### config.mk
export PLATFORM = ihp-sg13g2
export DESIGN_NAME = seq_pattern_tx
export DESIGN_NICKNAME = d
export VERILOG_FILES = /design/src/rtl/seq_pkg.sv /design/src/rtl/seq_hit_count.sv /design/src/rtl/seq_pattern_tx.sv
export SDC_FILE = /design/constraint.sdc
export NUM_CORES = 1
export LEC_CHECK = 0
export ABC_AREA = 1
export BUFFER_PORTS_ARGS = -buffer_cell sg13g2_buf_2
export CORE_AREA = 30 30 93 96
export DETAILED_ROUTE_END_ITERATION = 10
export DIE_AREA = 0 0 123 126
export PLACE_DENSITY = 0.74
export SYNTH_ARGS = -nofsm -noshare
export SYNTH_HDL_FRONTEND = slang
export SYNTH_SLANG_ARGS = --single-unit
### constraint.sdc
create_clock -name clk -period 1.1 [get_ports clk]
set_input_delay 0.22 -clock clk [delete_from_list [all_inputs] [get_ports clk]]
set_output_delay 0.22 -clock clk [all_outputs]
set_load 0.02 [all_outputs]
### src/rtl/seq_pkg.sv
// Shared definitions for the "01" pattern transmitter: FSM states, line levels
// and the reference "01"-pair counter over a framed word.
package seq_pkg;

    typedef enum logic [2:0] {
        IDLE   = 3'd0,
        START0 = 3'd1,
        START1 = 3'd2,
        DATA   = 3'd3,
        STOP   = 3'd4
    } seq_state_e;

    localparam logic       IDLE_LVL  = 1'b1;
    // Start marker, sent MSB first: 0 then 1.
    localparam logic [1:0] START_PAT = 2'b01;
    localparam int         MAX_W     = 64;

    // Number of adjacent (0,1) pairs in {1, 0, 1, d[width-1:0], 1}.
    // The marker always contributes one hit. The stop bit contributes one when d[0] is 0.
    function automatic int count_01(input logic [MAX_W-1:0] d, input int width);
        int n;
        n = 1;
        for (int i = 1; i < MAX_W; i++) begin
            if (i < width && !d[i] && d[i-1])
                n++;
        end
        if (!d[0])
            n++;
        return n;
    endfunction

endpackage

### src/rtl/seq_hit_count.sv
// Combinational count of "01" pairs a detector will see for one framed word.
module seq_hit_count
    import seq_pkg::*;
#(
    parameter int WIDTH = 8,
    parameter int CNT_W = $clog2(WIDTH + 3)
) (
    input  logic [WIDTH-1:0] data,
    output logic [CNT_W-1:0] cnt
);

    assign cnt = CNT_W'(count_01(MAX_W'(data), WIDTH));

endmodule

### src/rtl/seq_pattern_tx.sv
// Serial frame transmitter: 0,1 start marker, MSB-first data, 1 stop bit.
// It also reports the "01" hit count a downstream detector should flag for the frame.
module seq_pattern_tx
    import seq_pkg::*;
#(
    parameter int WIDTH = 8,
    parameter int CNT_W = $clog2(WIDTH + 3)
) (
    input  logic             clk,
    input  logic             rst_n,
    input  logic [WIDTH-1:0] data,
    input  logic             valid,
    output logic             ready,
    output logic             x,
    output logic             busy,
    output logic             frame_done,
    output logic [CNT_W-1:0] hit_cnt
);

    localparam int              BC_W     = $clog2(WIDTH);
    localparam logic [BC_W-1:0] LAST_BIT = BC_W'(WIDTH - 1);

    seq_state_e       state_q, state_d;
    logic [WIDTH-1:0] shreg_q, shreg_d;
    logic [BC_W-1:0]  bit_q, bit_d;
    logic [CNT_W-1:0] hit_d, hit_calc;
    logic             x_d, ready_d, busy_d, done_d;

    seq_hit_count #(.WIDTH(WIDTH), .CNT_W(CNT_W)) u_hit (
        .data (data),
        .cnt  (hit_calc)
    );

    always_comb begin
        state_d = state_q;
        shreg_d = shreg_q;
        bit_d   = bit_q;
        hit_d   = hit_cnt;
        unique case (state_q)
            IDLE: begin
                if (valid && ready) begin
                    state_d = START0;
                    shreg_d = data;
                    hit_d   = hit_calc;
                end
            end
            START0: state_d = START1;
            START1: begin
                state_d = DATA;
                bit_d   = '0;
            end
            DATA: begin
                shreg_d = shreg_q << 1;
                if (bit_q == LAST_BIT)
                    state_d = STOP;
                else
                    bit_d = bit_q + 1'b1;
            end
            STOP:    state_d = IDLE;
            default: state_d = IDLE;
        endcase
    end

    // Outputs are decoded from the next state so they can be registered
    // without adding a cycle of latency to the line.
    always_comb begin
        x_d     = IDLE_LVL;
        ready_d = 1'b0;
        busy_d  = 1'b1;
        done_d  = 1'b0;
        unique case (state_d)
            IDLE: begin
                ready_d = 1'b1;
                busy_d  = 1'b0;
            end
            START0:  x_d = START_PAT[1];
            START1:  x_d = START_PAT[0];
            DATA:    x_d = shreg_d[WIDTH-1];
            STOP:    done_d = 1'b1;
            default: ;
        endcase
    end

    always_ff @(posedge clk or negedge rst_n) begin
        if (!rst_n) begin
            state_q    <= IDLE;
            shreg_q    <= '0;
            bit_q      <= '0;
            hit_cnt    <= '0;
            x          <= IDLE_LVL;
            ready      <= 1'b1;
            busy       <= 1'b0;
            frame_done <= 1'b0;
        end else begin
            state_q    <= state_d;
            shreg_q    <= shreg_d;
            bit_q      <= bit_d;
            hit_cnt    <= hit_d;
            x          <= x_d;
            ready      <= ready_d;
            busy       <= busy_d;
            frame_done <= done_d;
        end
    end

endmodule
# Word-level counts from Yosys, hierarchy flattened
# Index checks and enable logic that the tools add are counted.
# word_totals
register_bits	22
inputBits	11
out_inout_bits	8
wordCells	67
# op_classes
n_addsub	8
n_eq_ne	9
muxes	19
reduce_logical	22
# op_table
op	count
$mux W4	7
$add A4 B2 Y4 const B	6
$pmux W8 S2	1
$pmux W3 S4	1
$eq A3 B2 Y1 const B	3
$mux W3	3
$logic_and A1 B1 Y1	8
$mux W8	1
$logic_not A1 Y1	7
$eq A3 B1 Y1 const B	2
$eq A3 B3 Y1 const B	2
$logic_not A3 Y1	2
$pmux W3 S2	1
$reduce_and A2 Y1	3
$ne A2 B2 Y1 const B	2
$reduce_bool A2 Y1	2
$add A2 B1 Y3 const B	1
$add A3 B1 Y3 const B	1
$mux W1	3
$mux W2	1
$pmux W1 S2	1

# Logic depth before layout (Yosys ltp)
# Gate-level depths: netlist of run 1.
# depth
ltp_word	17
depth_mapped	14
mapped_depth_nobuf	14

# By module
# Synthesis of run 1 repeated with hierarchy kept, for this count alone.
# hier_totals
hier_cells	139
hier_area_um2	2084.4
# modules_own_cells
mod	n_inst	cells_per_inst	area_each_um2	seq_area_each_um2
seq_pattern_tx	1	88	1647.2	1028.8
seq_hit_count	1	51	437.2	0.0

# Worst setup path after synthesis of run 1
# Ideal clock, no wire load.
# synth_path
path_kind	input to register
startpoint	input data[3]
endpoint	register hit_cnt[1]
setup_time_ns	0.119
t_arrival_ns	0.951
required_time_ns	0.981
setup_slack_ns	0.030
path_stages	13
n_path_buf	0
cell_sequence	inv_4 -> nand2_2 -> nand3_1 -> nand2_2 -> nand2_1 -> nand3_1 -> nand2_1 -> nand2_2 -> nand3_1 -> nand2_1 -> nand2_1 -> nand2_1 -> nand2_1
# synth_between
elab_chain_cells	13
word_cells_on_any_way	14
cone_classes	5 x add/sub; 6 x mux; 3 x reduce/logical
# synth_rtl
element	line_no	text
start: declaration	seq_pattern_tx.sv:11	input logic [WIDTH-1:0] data,
$logic_not A1 Y1	seq_pkg.sv:24	if (i < width && !d[i] && d[i-1])
$logic_and A1 B1 Y1	seq_pkg.sv:24	
$mux W4	seq_pkg.sv:24	
$add A4 B2 Y4	seq_pkg.sv:25	n++;
$mux W4 *	seq_pkg.sv:24	
$add A4 B2 Y4	seq_pkg.sv:25	
$mux W4 *	seq_pkg.sv:24	
$add A4 B2 Y4	seq_pkg.sv:25	
$mux W4 *	seq_pkg.sv:24	
$add A4 B2 Y4	seq_pkg.sv:25	
$mux W4 *	seq_pkg.sv:24	
$add A4 B2 Y4	seq_pkg.sv:28	n++;
$mux W4 *	seq_pkg.sv:27	if (!d[0])
end signal: assignment	seq_pattern_tx.sv:98	hit_cnt <= hit_d;
end: declaration	seq_pattern_tx.sv:17	output logic [CNT_W-1:0] hit_cnt
# Every way passes the cells marked *; elsewhere a longest branch is shown, timed or not.
# A chain may end at the register's enable or synchronous reset.

# Worst setup path after layout of run 1
# layout_path
startpoint	input data[3]
endpoint	register hit_cnt[2]
# Same word-level chain as after synthesis.

==> out/metrics.cfg, run 1 <==
[floorplanning]
start_util_pct = 46.6
core_mm2 = 0.00401
rows = 17
die_w_um = 123
die_h_um = 126
ios = 19
tapCellCount = 0
die-area_mm2 = 0.0155

[global_routing]
grt_usage_pct = 3.25
antenna_found_initial = 0
grt_pass1_vias = 945
grt_max_degree = 9
overflow = 0
grt_pass1_wl_mm = 5.59

[power_and_ir_drop]
comb_power_share_pct = 29.9
power.density_mw_per_mm2 = 995
p_int_mw = 1.69
clkPwrFrac_pct = 9.9
max-vdd-ir-drop_mv = 4.41
p_leak_nw = 116
seqPwrFrac_pct = 60.3
p_sw_share_pct = 27.6
p_switching_mw = 0.645

[synthesis]
synth_cells = 131
yosys_warnings = 1
ys_seq_area_share_pct = 52.5
synthDistinctLibCells = 21
synth_fp_nets = 142
synthesis.area_mm2 = 0.00187
syn-mean-instance-area_um2 = 14.3
synth-seq-cells = 20

[setup_path]
rr_endpoint = shreg_q[2]
r2r_setup_slack_ns = 0.10
cp_slowest_stage_delay_ns = 0.15
crit_arrival_ns = 1.20
critPathLaunchType = input port
endpoint = hit_cnt[2]
path_class = in -> reg
worstPathMaxFanout = 4
timing.critical_path.mode_cell = nand2_2
worst_path_max_delay_cell = nand3_1
worstPathCellList = buf_16, inv_8, nand2_2, nand3_1, nand2_2, nand2_2, nand3_1, nand2_2, nand2_2, nand3_1, o21ai_1, nand2_1, nand2_1
r2r_cells = 7
critPathRequiredTime_ns = 1.17
startpoint = data[3]
endpoint_kind = flop
timing.rr.start = state_q[1]

[cts]
cts.sinks = 20
cts_max_level = 2
cts_buffer_depth = 2
worstSkewPairLatency_ns = 0.19
cts_tree = built
cts_buffers = 5
root_buffer = buf_2
path_clk_slew_ns = 0.06

[run]
drv_cap = 0

[sta]
rsz0062_at_grt = yes
holdWs_ns = 0.259
drv_fanout = 0
max_freq_mhz = 887
max_slew.worst_pin.slew_ns = 0.189
slew_viol_final = 0
finalSetupViolCount = 2
period_share_pct = 102
period_needed_ns = 1.13
fin_ws_ns = -0.0275
finalHoldViolCount = 0
fin_skew_ns = 0.00638
relSlewSlack_pct = 92.5
fin_tns_setup_ns = -0.0530

[place]
dp_hpwl_mm = 2.92
placedCellCount = 165
place.gp.congestion = 0.486
port-buffer-count = 17

[cells_and_area]
diodes = 0
drive_gt1_share_pct = 22.2
layout_commonest_cell = inv_1
post-route-util_pct = 58.6
mostFrequentLayoutCells = inv_1 (27), buf_1 (25), dfrbpq_1 (20), buf_2 (20), nand2_1 (15)
fin_nets = 189
stdcell_count = 176
synthToLayoutAreaGrowth_pct = 25.9

[detailed_routing]
drc = 0
drt_iter0_markers = 78
viasPerCell = 5.73
wirelength_mm = 3.76
antenna_left = 0
wl_per_cell_um = 21.4
vias = 1009
firstDrtPassIters = 4

[run_status]
failed_checks = negative setup slack
outcome = finished, violations left

[min_path]
hold_path.class = in -> async

## sequential cells by signal (all words and copies together), names as in the netlist
name	cells
x	1
busy	1
hit_cnt	3
shreg_q	8
ready	1
bit_q	3
state_q	3
## metal layers
| metal | global-route usage [%] | vias up | routed length (µm) |
|---|---|---|---|
| Metal2 | 9.35 | 444 | 2200 |
| Metal5 | 0 | - | 0 |
| Metal4 | 0 | 0 | 233 |
| Metal1 | - | 523 | - |
| Metal3 | 4.32 | 42 | 1330 |
## per-stage QoR
| step | worst slack, ns | power [mW] | instance area [µm²] |
|---|---|---|---|
| 2_1_floorplan | 0.0297 | 1.83 | 1870 |
| 3_3_place_gp | -0.109 | 2.05 | 2140 |
| 3_5_place_dp | -0.205 | 2.08 | 2140 |
| 4_1_cts | 0.0197 | 2.31 | 2200 |
| 5_1_grt | -0.105 | 2.48 | 2350 |
| 6_report | -0.0275 | 2.34 | 2350 |
## Yosys cell counts, drive strengths merged
cell / instances / area (µm²)
nor3: 2 / 18.1
nand3: 10 / 90.7
dfrbpq: 20 / 980
a22oi: 7 / 75.9
tielo: 1 / 7.26
a21oi: 4 / 36.3
nand4: 2 / 21.8
nor2b: 1 / 9.07
inv: 30 / 172
buf: 3 / 25.4
nand2b: 1 / 9.07
nor2: 12 / 94.3
a221oi: 1 / 14.5
nand2: 25 / 203
o21ai: 11 / 99.8
and2: 1 / 9.07
## layout make-up
class | count | area, µm²
Fill cell | 220 | 1660
Timing Repair Buffer | 43 | 432
Inverter | 30 | 183
Tie cell | 1 | 7.26
Sequential cell | 20 | 980
Multi-Input combinational cell | 77 | 702
Clock buffer | 5 | 45.4
## what timing repair did
| action | CTS | global route |
|---|---|---|
| setup buffers | 1 | 5 |
| hold buffers | 0 | 0 |
| pin swaps | 1 | 8 |
| gates resized for setup | 1 | 11 |
| setup endpoints to repair | 2 | 9 |
## power groups by stage
stage	Combinational [mW]	Sequential (mW)	Clock, mW
after floorplan	0.383	1.45	0
after global placement	0.628	1.42	0
after detailed placement	0.655	1.42	0
after CTS	0.658	1.41	0.237
after global routing	0.784	1.42	0.267
final	0.699	1.41	0.230
## cell families (layout without fill, tap and decap cells)
| group | Yosys count | count (layout) | synth area share, % |
|---|---|---|---|
| simple gates | 54 | 54 | 24.4 |
| other cells | 1 | 1 | 0.389 |
| buf+inv | 33 | 78 | 10.6 |
| compound gates | 23 | 23 | 12.1 |
| flops | 20 | 20 | 52.5 |
## worst min path at each step
stage / end / slack (ns) / depth (start not counted) / start
2_1_floorplan: shreg_q[0] / 0.27 / 2 / shreg_q[0]
3_3_place_gp: hit_cnt[1] / 0.29 / 2 / hit_cnt[1]
3_5_place_dp: hit_cnt[1] / 0.29 / 2 / hit_cnt[1]
4_1_cts: shreg_q[2] / 0.25 / 1 / rst_n
5_1_grt: shreg_q[2] / 0.24 / 1 / rst_n
6_report: shreg_q[2] / 0.26 / 1 / rst_n
## worst max-delay path, delay by kind of cell
family                 cells  cell delay (ns)
buffers and inverters      2             0.07
and+or+nand+nor           10             0.75
AOI/OAI and AO/OA          1             0.13
No activity file was read; power rests on OpenSTA's default activity.
==> inputs of run 2 (changes only) <==
--- a/config.mk
+++ b/config.mk
@@ -10,6 +10,7 @@
 export CORE_AREA = 30 30 93 96
 export DETAILED_ROUTE_END_ITERATION = 10
 export DIE_AREA = 0 0 123 126
+export MAX_ROUTING_LAYER = Metal4
 export PLACE_DENSITY = 0.74
 export SYNTH_ARGS = -nofsm -noshare
 export SYNTH_HDL_FRONTEND = slang
==> out/metrics.cfg, run 2 (synthesis results as in run 1) <==
[cts]
root_buffer = buf_2
cts_max_level = 2  ; unchanged
cts_buffers = 5  ; unchanged
path_clk_slew_ns = 0.06  ; about the same
cts_buffer_depth = 2  ; unchanged
cts_tree = built
cts.sinks = 20  ; unchanged
worstSkewPairLatency_ns = 0.18  ; about the same

[sta]
slew_viol_final = 0  ; unchanged
fin_tns_setup_ns = -0.0654  ; -0.0124 ns
holdWs_ns = 0.261  ; +0.00188 ns
max_slew.worst_pin.slew_ns = 0.188  ; -0.000989 ns
max_freq_mhz = 882  ; -0.54%
period_share_pct = 103  ; +0.56 points
fin_ws_ns = -0.0336  ; -0.00616 ns
finalHoldViolCount = 0  ; unchanged
period_needed_ns = 1.13  ; +0.00616 ns
drv_fanout = 0  ; unchanged
fin_skew_ns = 0.00661  ; +0.000233 ns
relSlewSlack_pct = 92.5  ; about the same
rsz0062_at_grt = yes
finalSetupViolCount = 2  ; unchanged

[run]
drv_cap = 0  ; unchanged

[floorplanning]
die_w_um = 123  ; unchanged
ios = 19  ; unchanged
core_mm2 = 0.00401  ; unchanged
die_h_um = 126  ; unchanged
tapCellCount = 0  ; unchanged
die-area_mm2 = 0.0155  ; unchanged
start_util_pct = 46.6  ; unchanged
rows = 17  ; unchanged

[power_and_ir_drop]
power.density_mw_per_mm2 = 995  ; about the same
max-vdd-ir-drop_mv = 4.42  ; +0.28%
p_leak_nw = 116  ; unchanged

[place]
placed_area_mm2 = 0.00214  ; unchanged
port-buffer-count = 17  ; unchanged
place.gp.congestion = 0.598  ; +23%
dp_hpwl_mm = 2.92  ; unchanged
place_ws_ns = -0.205  ; unchanged

[detailed_routing]
drc = 0  ; unchanged
drt_iter0_markers = 64  ; -18%
viasPerCell = 5.70  ; -0.59%
wl_per_cell_um = 21.4  ; +0.21%
firstDrtPassIters = 4  ; unchanged
antenna_left = 0  ; unchanged
wirelength_mm = 3.77  ; +0.21%
vias = 1003  ; -0.59%

[global_routing]
overflow = 0  ; unchanged
grt_pass1_wl_mm = 5.60  ; +0.13%
antenna_found_initial = 0  ; unchanged
grt_usage_pct = 4.52  ; +1.3 points
grt_max_degree = 9  ; unchanged
grt_pass1_vias = 957  ; +1.3%

[cells_and_area]
fin_nets = 189  ; unchanged
drive_gt1_share_pct = 22.2  ; unchanged
diodes = 0  ; unchanged
layout_commonest_cell = inv_1
mostFrequentLayoutCells = inv_1 (27), buf_1 (25), dfrbpq_1 (20), buf_2 (20), nand2_1 (15)
design_area_mm2 = 0.00235  ; unchanged
largest-register = shreg_q
synthToLayoutAreaGrowth_pct = 25.9  ; unchanged
largest_reg_flops = 8  ; unchanged

[setup_path]
path_class = in -> reg
critPathLaunchType = input port
worstPathMaxFanout = 4  ; unchanged
endpoint_kind = flop
crit_arrival_ns = 1.20  ; about the same
critPathRequiredTime_ns = 1.17  ; about the same

[run_status]
outcome = finished, violations left
failed_checks = negative setup slack

[min_path]
hold_path.class = in -> async

-- run 2: report_power, final --
group          internal, mW  switching [mW]  total [mW]
clock                0.0903           0.139       0.229
combinational         0.259           0.441       0.700
sequential             1.34          0.0660        1.41
-- run 2: critical path, stage by stage --
cell and delay, ns:
buf_16 0.05, inv_4 0.02, nand2_2 0.03, nand3_1 0.15, nand2_2 0.10, nand2_2 0.07
nand3_1 0.07, nand2_2 0.08, nand2_2 0.04, nand3_1 0.14, o21ai_1 0.13, nand2_1 0.06
nand2_1 0.03
-- run 2: timing repair --
action,in CTS,in global routing
pin swaps,1,8
hold buffers,0,0
cloned,0,0
hold endpoints to repair,0,0
gates resized for setup,1,11
setup buffers,1,5
endpoints found under the setup margin,2,9
-- run 2: metrics by stage --
stage | instances | power (mW) | util, %
after floorplan | 131 | 1.83 | -
after global placement | 165 | 2.05 | 53.4
after detailed placement | 165 | 2.08 | 53.4
after CTS | 171 | 2.31 | 54.8
after global routing | 176 | 2.48 | 58.6
final | 176 | 2.34 | 58.6
-- run 2: area by class of cell --
cell class | count | area, µm²
clock buffer | 5 | 45.4
fill | 220 | 1660
inverter | 30 | 183
multi-input combinational | 77 | 702
sequential | 20 | 980
tie | 1 | 7.26
timing repair buffer | 43 | 432
-- run 2: final timing paths --
path                            start          to  slack [ns]  cells past startpoint
max                           data[1]  hit_cnt[2]       -0.03                     13
min                             rst_n  shreg_q[2]        0.26                      1
max reg2reg                state_q[1]  shreg_q[2]        0.09                      7
min reg2reg                hit_cnt[0]  hit_cnt[0]        0.30                      2
max in group asynchronous       rst_n       ready        0.58                      2
min in group clk              data[7]  shreg_q[7]        0.27                      3
-- run 2: metal layers --
metal   global-route usage [%]  wire (µm)  vias to the layer above
Metal1                       -          -                      521
Metal4                       0        233                        0
Metal5                       -          0                        -
Metal3                    4.34       1330                       41
Metal2                    9.26       2210                      441
==> inputs of run 3 (changes only) <==
--- a/config.mk
+++ b/config.mk
@@ -12,6 +12,7 @@
 export DIE_AREA = 0 0 123 126
 export MAX_ROUTING_LAYER = Metal4
 export PLACE_DENSITY = 0.74
+export REMOVE_ABC_BUFFERS = 1
 export SYNTH_ARGS = -nofsm -noshare
 export SYNTH_HDL_FRONTEND = slang
 export SYNTH_SLANG_ARGS = --single-unit
==> out/metrics.cfg, run 3 (synthesis results as in run 1) <==
[setup_path]
rr_endpoint = shreg_q[1]
worstPathMaxFanout = 3  ; -1
endpoint_kind = flop
endpoint = hit_cnt[2]
timing.rr.start = state_q[1]
startpoint = data[1]
r2r_setup_slack_ns = 0.11  ; +0.02 ns
critPathLaunchType = input port
r2r_cells = 7  ; unchanged
path_class = in -> reg
crit_arrival_ns = 1.18  ; -0.02 ns
critPathRequiredTime_ns = 1.17  ; about the same

[cts]
cts_tree = built
postCtsHoldBufs = 0  ; unchanged
cts_buffer_depth = 2  ; unchanged
cts_buffers = 5  ; unchanged
path_clk_slew_ns = 0.06  ; about the same
root_buffer = buf_2
worstSkewPairLatency_ns = 0.18  ; about the same
cts.sinks = 20  ; unchanged
cts_max_level = 2  ; unchanged

[cells_and_area]
largest_reg_flops = 8  ; unchanged
design_area_mm2 = 0.00236  ; +0.62%
fin_nets = 191  ; +1.1%
synthToLayoutAreaGrowth_pct = 26.6
diodes = 0  ; unchanged
largest-register = shreg_q
drive_gt1_share_pct = 21.9  ; -0.25 points
mostFrequentLayoutCells = inv_1 (27), buf_1 (27), dfrbpq_1 (20), buf_2 (20), nand2_1 (16)
fillers = 223  ; +1.4%

[global_routing]
grt_pass1_wl_mm = 5.57  ; -0.52%
grt_usage_pct = 4.46  ; -0.054 points
antenna_found_initial = 0  ; unchanged
grt_pass1_vias = 932  ; -2.6%
overflow = 0  ; unchanged
grt_max_degree = 9  ; unchanged

[detailed_routing]
wl_per_cell_um = 20.6  ; -3.7%
firstDrtPassIters = 4  ; unchanged
viasPerCell = 5.66  ; -0.73%
metal2_length_mm = 2.07  ; -6.4%
topRoutingLayerUsed = Metal4
wl_metal3_mm = 1.36  ; +2.9%
antenna_left = 0  ; unchanged
wirelength_mm = 3.67  ; -2.6%
drt_iter0_markers = 106  ; +66%
metal4_length_um = 237  ; +1.7%
vias = 1007  ; +0.40%
drc = 0  ; unchanged

[sta]
period_share_pct = 101  ; -2.2 points
max_freq_mhz = 902  ; +2.2%
period_needed_ns = 1.11  ; -0.0245 ns
slew_viol_final = 0  ; unchanged
fin_skew_ns = 0.00586  ; -0.000751 ns
fin_tns_setup_ns = -0.00911  ; +0.0563 ns
finalHoldViolCount = 0  ; unchanged
finalSetupViolCount = 1  ; -1
drv_fanout = 0  ; unchanged
rsz0062_at_grt = yes
relSlewSlack_pct = 91.4  ; -1.1 points
max_slew.worst_pin.slew_ns = 0.215  ; +0.0266 ns
fin_ws_ns = -0.00911  ; +0.0245 ns

[place]
place.gp.congestion = 0.607  ; +1.5%
place_ws_ns = -0.184  ; +0.0206 ns
dp_hpwl_mm = 2.85  ; -2.6%
placed_area_mm2 = 0.00214  ; about the same
port-buffer-count = 17  ; unchanged

[floorplanning]
rows = 17  ; unchanged
tapCellCount = 0  ; unchanged
die_w_um = 123  ; unchanged
die-area_mm2 = 0.0155  ; unchanged
start_util_pct = 46.6  ; unchanged
ios = 19  ; unchanged
die_h_um = 126  ; unchanged
core_mm2 = 0.00401  ; unchanged

[run_status]
outcome = finished, violations left
failed_checks = negative setup slack

[power_and_ir_drop]
total_power_mw = 2.35  ; +0.56%
max-vdd-ir-drop_mv = 8.45  ; +91%
p_leak_nw = 116  ; -0.39%
power.density_mw_per_mm2 = 995  ; about the same

[run]
drv_cap = 0  ; unchanged

[min_path]
hold_path.class = in -> async

run 3: timing repair:
item                       CTS  global route
setup buffers                0             8
setup endpoints to repair    0            11
gates resized for setup      0            12
run 3: per-layer routing:
metal	up-vias	track usage (%)
Metal1	524	-
Metal2	431	9.14
Metal3	52	4.30
Metal4	0	0
Metal5	-	-
run 3: cell type report:
cell class                      count  area (µm²)  share of cell area (%)
Clock buffer                        5        45.4                    1.92
Inverter                           30         183                    7.75
Multi-Input combinational cell     77         702                    29.7
Sequential cell                    20         980                    41.4
Tie cell                            1        7.26                   0.307
Timing Repair Buffer               45         446                    18.9
run 3: worst max-delay path, cell delays in order:
cell and delay, ns:
buf_16 0.06, inv_4 0.02, nand2_2 0.05, nand3_1 0.06, buf_2 0.09, nand2_2 0.06, nand2_2 0.04, nand3_1 0.13
nand3_1 0.08, nand3_1 0.15, o21ai_1 0.13, nand2_1 0.06, nand2_1 0.03
run 3: worst min-delay path by stage:
stage | startpoint | endpoint | slack (ns) | cells past startpoint
after global placement | hit_cnt[1] | hit_cnt[1] | 0.29 | 2
after CTS | rst_n | shreg_q[1] | 0.24 | 1
after floorplan | shreg_q[0] | shreg_q[0] | 0.27 | 2
after global routing | rst_n | shreg_q[1] | 0.23 | 1
after detailed placement | hit_cnt[1] | hit_cnt[1] | 0.29 | 2
final | rst_n | shreg_q[1] | 0.25 | 1
run 3: per-stage QoR:
stage	hold slack (ns)	std cells	utilization [%]
2_1_floorplan	0.269	128	-
3_3_place_gp	0.286	165	53.4
3_5_place_dp	0.287	165	53.4
5_1_grt	0.233	178	59.0
6_report	0.247	178	59.0
4_1_cts	0.244	170	54.5
run 3: where the power goes:
| part | total (mW) | internal, mW | switching (mW) |
|---|---|---|---|
| clock network | 0.230 | 0.0903 | 0.140 |
| logic | 0.714 | 0.270 | 0.444 |
| registers | 1.41 | 1.34 | 0.0642 |
| total | 2.35 | 1.70 | 0.648 |
